File: src/rtl/fir_mac_sequencer.sv
// Time-multiplexed FIR: one shared signed MAC walks TAPS coefficients per accepted sample.
// Optional macro FIR_MAC_SATURATE_EN clamps the result to N bits and adds a sat_flag output.
module fir_mac_sequencer #(
  parameter int N    = 16,
  parameter int TAPS = 4
) (
  input  logic                clk,
  input  logic                rst,
  input  logic                enable,
  input  logic signed [N-1:0] dataIn1,
  input  logic                rIn1,
  output logic                ready,
  output logic        [N-1:0] dataOut1,
  output logic                r_out,
`ifdef FIR_MAC_SATURATE_EN
  output logic                sat_flag,
`endif
  input  logic                cfg_we,
  input  logic        [3:0]   cfg_addr,
  input  logic signed [N-1:0] cfg_data
);

  localparam int ACCW = 2 * N + 4;
  localparam int KW   = (TAPS > 1) ? $clog2(TAPS) : 1;

  typedef enum logic [1:0] {
    IDLE = 2'd0,
    MAC  = 2'd1,
    DONE = 2'd2
  } state_t;

  state_t                 state_q, state_d;
  logic signed [N-1:0]    dly_q  [TAPS];
  logic signed [N-1:0]    dly_d  [TAPS];
  logic signed [N-1:0]    coef_q [TAPS];
  logic signed [N-1:0]    coef_d [TAPS];
  logic signed [ACCW-1:0] acc_q, acc_d;
  logic        [KW-1:0]   k_q, k_d;
  logic        [N-1:0]    dout_q, dout_d;
  logic                   rout_q, rout_d;
  logic signed [2*N-1:0]  prod_s;
`ifdef FIR_MAC_SATURATE_EN
  logic                   sat_q, sat_d;
  logic        [N:0]      clamp_s;

  // Returns {clamped, value}: in range when every bit above N-2 matches the sign.
  function automatic logic [N:0] sat_clamp(input logic signed [ACCW-1:0] a);
    logic [ACCW-N:0] hi;
    hi = a[ACCW-1:N-1];
    if ((&hi) || !(|hi)) sat_clamp = {1'b0, a[N-1:0]};
    else if (a[ACCW-1])  sat_clamp = {1'b1, 1'b1, {(N-1){1'b0}}};
    else                 sat_clamp = {1'b1, 1'b0, {(N-1){1'b1}}};
  endfunction

  assign clamp_s  = sat_clamp(acc_q);
  assign sat_flag = sat_q;
`endif

  assign prod_s   = (2*N)'(coef_q[k_q]) * (2*N)'(dly_q[k_q]);
  assign ready    = (state_q == IDLE);
  assign dataOut1 = dout_q;
  assign r_out    = rout_q;

  always_comb begin
    state_d = state_q;
    dly_d   = dly_q;
    coef_d  = coef_q;
    acc_d   = acc_q;
    k_d     = k_q;
    dout_d  = dout_q;
    rout_d  = 1'b0;
`ifdef FIR_MAC_SATURATE_EN
    sat_d   = 1'b0;
`endif
    for (int i = 0; i < TAPS; i++) begin
      coef_d[i] = (cfg_we && (state_q == IDLE) && (cfg_addr == 4'(i))) ? cfg_data : coef_q[i];
    end
    case (state_q)
      IDLE: begin
        if (rIn1) begin
          dly_d[0] = dataIn1;
          for (int i = 1; i < TAPS; i++) dly_d[i] = dly_q[i-1];
          acc_d   = '0;
          k_d     = '0;
          state_d = MAC;
        end else begin
          state_d = IDLE;
        end
      end
      MAC: begin
        acc_d = acc_q + ACCW'(prod_s);
        if (k_q == KW'(TAPS - 1)) begin
          k_d     = '0;
          state_d = DONE;
        end else begin
          k_d     = k_q + KW'(1);
          state_d = MAC;
        end
      end
      DONE: begin
`ifdef FIR_MAC_SATURATE_EN
        dout_d = clamp_s[N-1:0];
        sat_d  = clamp_s[N];
`else
        dout_d = acc_q[N-1:0];
`endif
        rout_d  = 1'b1;
        state_d = IDLE;
      end
      default: state_d = IDLE;
    endcase
  end

  // Reset wins over enable; enable low freezes every register including the output pulse.
  always_ff @(posedge clk) begin
    if (!rst) begin
      state_q <= IDLE;
      acc_q   <= '0;
      k_q     <= '0;
      dout_q  <= '0;
      rout_q  <= 1'b0;
`ifdef FIR_MAC_SATURATE_EN
      sat_q   <= 1'b0;
`endif
      for (int i = 0; i < TAPS; i++) begin
        dly_q[i]  <= '0;
        coef_q[i] <= N'(TAPS - i);
      end
    end else if (enable) begin
      state_q <= state_d;
      dly_q   <= dly_d;
      coef_q  <= coef_d;
      acc_q   <= acc_d;
      k_q     <= k_d;
      dout_q  <= dout_d;
      rout_q  <= rout_d;
`ifdef FIR_MAC_SATURATE_EN
      sat_q   <= sat_d;
`endif
    end
  end

endmodule

File: config.mk
export PLATFORM = ihp-sg13g2
export DESIGN_NAME = fir_mac_sequencer
export DESIGN_NICKNAME = d
export VERILOG_FILES = /design/src/rtl/fir_mac_sequencer.sv
export SDC_FILE = /design/constraint.sdc
export NUM_CORES = 1
export LEC_CHECK = 0
export BUFFER_PORTS_ARGS = -buffer_cell sg13g2_buf_4
export CAP_MARGIN = 30
export CORE_ASPECT_RATIO = 1.25
export CORE_MARGIN = 22
export CORE_UTILIZATION = 30
export CTS_CLUSTER_SIZE = 5
export DETAILED_ROUTE_END_ITERATION = 8
export HOLD_SLACK_MARGIN = 0.03
export PLACE_DENSITY = 0.45
export SLEW_MARGIN = 20
export SYNTH_ARGS = -nofsm -noshare
export SYNTH_HDL_FRONTEND = slang
export SYNTH_SLANG_ARGS = --single-unit
File: constraint.sdc
create_clock -name clk -period 8.6 [get_ports clk]
set_clock_uncertainty 0.2 [all_clocks]
set_input_delay 1.29 -clock clk [delete_from_list [all_inputs] [get_ports clk]]
set_output_delay 1.29 -clock clk [all_outputs]
set_load 0.05 [all_outputs]
==> results_dict.tcl, run 1 <==
set metrics [dict create \
    combPwrFrac_pct 6.9 \
    layout-drive-gt1-share_pct 5.39 \
    postCtsHoldBufs 0 \
    path_clk_slew_ns 0.02 \
    postCtsSetupBuffers 0 \
    setup_viol 0 \
    avgRoutedWirePerCell_um 26.6 \
    yosysWarnings 1 \
    core_mm2 0.0870 \
    fp-row-count 87 \
    dpl_cell_area_mm2 0.0273 \
    vias 12542 \
    ctsHtreeMaxLevel 5 \
    grt_pass1_wl_mm 85.9 \
    drv_cap 0 \
    syn-cell-area_mm2 0.0263 \
    cts-buffers-inserted 49 \
    peakVddDrop_mv 6.94 \
    hold_violations 0 \
    io_pins 59 \
    worst_hold_slack_ns 0.101 \
    p_int_mw 1.94 \
    hpwl_mm 45.7 \
    first_iter_violations 603 \
    seq_power_share_pct 44.7 \
    postSynthAreaPerCell_um2 14.1 \
    die_w_um 309 \
    dieArea_mm2 0.116 \
    rsz0062_at_grt "no" \
    start_util_pct 30.2 \
    cts_tree "built" \
    grt_max_degree 17 \
    first_pass_iters 5 \
    hold_class "flop to flop" \
    nWellTaps 0 \
    clock_sinks 165 \
    drt-total-wl_mm 55.8 \
    switching_share_pct 17.4 \
    viasPerCell 5.98 \
    required_ns 8.59 \
    yosys_register_bits 165 \
    grt-ovfl-total 0 \
    cts.repair.resized 0 \
    p_leak_nw 3700 \
    final_nets 2135 \
    ys.flop_type "dfrbpq_1" \
    cellPowerDensity_mw_per_mm2 79.7 \
    switchingPower_mw 0.409 \
    drc 0 \
    place_congestion 0.482 \
    antenna_found_initial 0 \
    syn_to_final_growth_pct 12.6 \
    start_kind "flop" \
    period_minus_slack_ns 5.13 \
    slew_viol_final 0 \
    path_max_fanout 8 \
    max_slew.worst_pin.slew_ns 0.580 \
    relSlewSlack_pct 76.9 \
    status "finished with violations" \
    crit_path_end_kind "flop" \
    fin_crit_sh_pct 59.6 \
    clkPwrFrac_pct 48.4 \
    ant_nets 0 \
    max_freq_mhz 195 \
    violations "fanout limit" \
    synth_seq_area_share_pct 30.8 \
    placedCellCount 2043 \
    synth.distinct_cells 36 \
    cts_buffer_depth 3 \
    antenna_cells 0 \
    grt_pass1_vias 12413 \
    syn-instance-count 1870 \
    tns_ns 0 \
    fillers 5821 \
    fin_cells 2097 \
    die-height_um 375 \
    fin_util_pct 34.0 \
    numPortBuffers 58 \
    critPathKind "flop to flop" \
    critPathArrivalTime_ns 5.12 \
    grt_use_total_pct 6.36 \
    final_area_mm2 0.0296 \
    insertion_delay_ns 0.31 \
    drv_fanout 1 \
    clockRootBuffer "buf_16" \
]
==> worst max-delay path, stage by stage (launching register included) <==
cell and delay, ns:
dfrbpq_1 0.30, buf_1 0.27, buf_1 0.30, buf_1 0.41, mux4_1 0.42, buf_1 0.18
nand2_1 0.11, xor2_1 0.17, xor2_1 0.18, nand2_1 0.10, a221oi_1 0.17, xor2_1 0.17
xor2_1 0.31, xnor2_1 0.27, xnor2_1 0.23, a221oi_1 0.13, or3_1 0.22, a22oi_1 0.15
nand4_1 0.20, mux2_1 0.18, nor2_2 0.07, a21oi_1 0.07, o21ai_1 0.14, a21oi_2 0.07
==> cell usage after synthesis, types with 34 or more instances <==
master	n	share of area (%)
a21o_1	34	1.6
xor2_1	68	3.8
a21oi_1	184	6.4
mux2_1	55	3.8
buf_1	109	3.0
nand2_1	319	8.8
and2_1	78	2.7
dfrbpq_1	165	31
o21ai_1	95	3.3
nand2b_1	125	4.3
xnor2_1	194	11
nor2_1	103	2.8
inv_1	35	0.72
buf_2	34	1.2
==> power by group through the flow <==
stage,sequential (mW),combinational (mW),clock [mW]
finish,1.05,0.162,1.14
global route,1.05,0.180,1.20
global placement,1.06,0.161,0
detailed placement,1.06,0.162,0
floorplan,1.06,0.131,0
CTS,1.05,0.163,1.16
==> state kept, by name, indices dropped and copies added, names as in the netlist <==
signal	cells
state_q	2
acc_q	16
dataOut1	16
r_out	1
coef_q	64
dly_q	64
k_q	2
==> worst paths after layout <==
path	start	to	slack, ns	cells past startpoint
min	coef_q[59]	coef_q[59]	0.10	2
min reg2reg	coef_q[59]	coef_q[59]	0.10	2
max reg2reg	k_q[0]	acc_q[15]	3.47	23
max	k_q[0]	acc_q[15]	3.47	23
==> through the flow <==
stage,setup slack [ns],power [mW]
finish,3.47,2.36
global route,3.04,2.43
CTS,3.41,2.38
detailed placement,3.43,1.22
global placement,3.53,1.22
floorplan,5.00,1.19
==> final cells by class <==
class	instances	area [um^2]	area share, %
multi-input cells	1485	16000	54.2
flip-flops and latches	165	8080	27.3
clock buffers	49	2220	7.51
repair buffers	193	1820	6.16
tie cells	165	1200	4.05
inverters	35	191	0.644
clock inverters	5	27.2	0.0920
==> routing by layer <==
layer | track usage, % | wire, um | share of wire [%]
Metal4 | 0.0728 | 1250 | 2.2
Metal2 | 16.8 | 32200 | 58
Metal5 | 0 | 16 | 0.029
Metal3 | 9.26 | 22300 | 40
==> cell usage in the layout, fill, tap and decap left out <==
master / count
a21o_1: 34
a21oi_1: 184
a21oi_2: 2
a221oi_1: 21
a22oi_1: 31
and2_1: 78
and3_1: 7
and4_1: 1
buf_1: 135
buf_16: 49
buf_4: 58
dfrbpq_1: 165
inv_1: 40
mux2_1: 55
mux4_1: 33
nand2_1: 319
nand2_2: 2
nand2b_1: 125
nand3_1: 29
nand3b_1: 7
nand4_1: 15
nor2_1: 103
nor2_2: 1
nor2b_1: 22
nor3_1: 24
nor4_1: 9
nor4_2: 1
o21ai_1: 95
or2_1: 17
or3_1: 5
or4_1: 3
tiehi: 165
xnor2_1: 194
xor2_1: 68
==> kinds of logic after synthesis <==
kind of cell,count (synthesis),synth area share (%)
simple gates,768,24.2
compound gates,367,13.8
xor+xnor,262,14.5
buf+inv,219,8.18
flops,165,30.8
mux,88,8.58
other cells,1,0.0276
Note: power is estimated with default switching activity, not from simulation.
==> inputs of run 2 (changes only) <==
==> constraint.sdc (replaced) <==
create_clock -name clk -period 4.9 [get_ports clk]
set_clock_uncertainty 0.2 [all_clocks]
set_input_delay 0.735 -clock clk [delete_from_list [all_inputs] [get_ports clk]]
set_output_delay 0.735 -clock clk [all_outputs]
set_load 0.05 [all_outputs]
==> run 2 against run 1 <==
  * The run still ends with fanout limit unresolved
  * Hold slack hardly changed
  * Fmax grew 14%
  * Count of clock-buffer cells in the layout unchanged
  * Critical path type unchanged
  * Largest cell class unchanged
==> results_dict.tcl, run 2 (synthesis gave the netlist of run 1 again) <==
set metrics [dict create \
    status "finished with violations" \
    violations "fanout limit" \
    place_congestion 0.492 \
    antenna_found_initial 0 \
    peakVddDrop_mv 3.10 \
    max_freq_mhz 222 \
    cts_tree "built" \
    cellPowerDensity_mw_per_mm2 139 \
    dr_wl_metal3_mm 23.6 \
    hold_class "flop to flop" \
    drt-total-wl_mm 56.4 \
    first_iter_violations 537 \
    cts-buffers-inserted 49 \
    start_kind "flop" \
    cp_common_cell "xor2_1" \
    tns_ns 0 \
    first_pass_iters 4 \
    die_w_um 309 \
    die-height_um 375 \
    setup_viol 0 \
    ctsHtreeMaxLevel 5 \
    fin_crit_sh_pct 92.0 \
    max_slew.worst_pin.slew_ns 0.409 \
    p_leak_nw 3700 \
    reg_top3 "coef_q: 64 flops, dly_q: 64 flops" \
    rsz0062_at_grt "no" \
    syn_to_final_growth_pct 13.2 \
    grt_pass1_vias 12690 \
    hpwl_mm 45.7 \
    crit_buf_inv 1 \
    finalPower_mw 4.15 \
    r2r_setup_slack_ns 0.39 \
    avgRoutedWirePerCell_um 26.7 \
    critPathArrivalTime_ns 4.48 \
    required_ns 4.88 \
    numPortBuffers 58 \
    grt_max_degree 17 \
    fillers 5759 \
    drc 0 \
    crit_path_end_kind "flop" \
    slew_viol_final 0 \
    insertion_delay_ns 0.31 \
    mostFrequentLayoutCell "nand2_1" \
    io_pins 59 \
    viasPerCell 5.93 \
    multi_input_area_mm2 0.0161 \
    grt-ovfl-total 0 \
    ant_nets 0 \
    path_clk_slew_ns 0.02 \
    slowest_stage "mux4_1" \
    regArea_mm2 0.00808 \
    wl_metal2_mm 31.6 \
    final_cell_mix "nand2_1, xnor2_1, a21oi_1" \
    antenna_cells 0 \
    final_nets 2151 \
    crit_path_cell_trace "buf_2 > mux4_1 > nand2_1 > xor2_1 > xor2_1 > xnor2_1 > xnor2_1 > xor2_1 > mux2_1 > nor4_1 > o21ai_1 > a221oi_1 > or3_1 > a22oi_1 > and3_1 > nor4_1 > nor4_2 > and3_1 > o21ai_1 > a21oi_2" \
    critPathKind "flop to flop" \
    path_max_fanout 8 \
    clockRootBuffer "buf_16" \
    dieArea_mm2 0.116 \
    drv_cap 0 \
    hold_violations 0 \
    clock_sinks 165 \
    vias 12520 \
    max_stage_delay_ns 0.42 \
    relSlewSlack_pct 83.7 \
    wl_metal4_mm 1.26 \
    layout-drive-gt1-share_pct 5.92 \
    cp_top_family "XOR/XNOR gates" \
    core_mm2 0.0870 \
    period_minus_slack_ns 4.51 \
    cts_buffer_depth 3 \
    grt_pass1_wl_mm 86.4 \
    drv_fanout 1 \
    nWellTaps 0 \
    grt_use_total_pct 6.41 \
    fp-row-count 87 \
    start_util_pct 30.2 \
]
-- run 2: per-layer routing --
| layer | global-route usage [%] | up-vias | part of all wire (%) |
|---|---|---|---|
| Metal1 | - | 6682 | - |
| Metal2 | 16.2 | 5653 | 56 |
| Metal3 | 9.94 | 185 | 42 |
| Metal4 | 0.0983 | 0 | 2.2 |
| Metal5 | 0 | - | 0 |
-- run 2: worst paths after layout --
check / startpoint / end / depth (start not counted)
max: k_q[0] / acc_q[15] / 20
min: dly_q[12] / dly_q[12] / 2
max reg2reg: k_q[0] / acc_q[15] / 20
min reg2reg: dly_q[12] / dly_q[12] / 2
-- run 2: worst reg2reg max path: stages, from the launching register on --
cell,delay (ns)
dfrbpq_1,0.36
buf_2,0.30
mux4_1,0.42
nand2_1,0.11
xor2_1,0.18
xor2_1,0.20
xnor2_1,0.23
xnor2_1,0.24
xor2_1,0.36
mux2_1,0.24
nor4_1,0.18
o21ai_1,0.19
a221oi_1,0.18
or3_1,0.18
a22oi_1,0.12
and3_1,0.14
nor4_1,0.19
nor4_2,0.09
and3_1,0.09
o21ai_1,0.11
a21oi_2,0.07
-- run 2: area by class of cell --
type	count	area share (%)
Multi-Input combinational cell	1485	54.0
Timing Repair Buffer	209	6.65
Sequential cell	165	27.2
Clock buffer	49	7.47
Tie cell	165	4.02
Clock inverter	5	0.0915
Inverter	35	0.640
-- run 2: where the power goes --
| part | total [mW] | internal [mW] | switching (mW) |
|---|---|---|---|
| Combinational | 0.288 | 0.123 | 0.165 |
| Sequential | 1.85 | 1.84 | 0.0104 |
| Clock | 2.01 | 1.45 | 0.554 |
-- run 2: through the flow --
step / hold slack, ns / util (%) / setup WS, ns / std cells / cell area, um^2
after floorplan: 0.0823 / - / 1.30 / 2034 / 27500
after global placement: 0.0920 / 31.6 / 0.331 / 2054 / 27500
after detailed placement: 0.0968 / 31.6 / 0.244 / 2054 / 27500
after CTS: 0.102 / 34.2 / 0.197 / 2108 / 29700
after global routing: 0.115 / 34.2 / 0.0273 / 2113 / 29800
final: 0.102 / 34.2 / 0.392 / 2113 / 29800
-- run 2: what timing repair did --
item                                    in CTS  in global routing
endpoints found under the setup margin       0                  1
gates resized for setup                      0                  2
hold buffers                                 0                  0
setup buffers                                0                  5
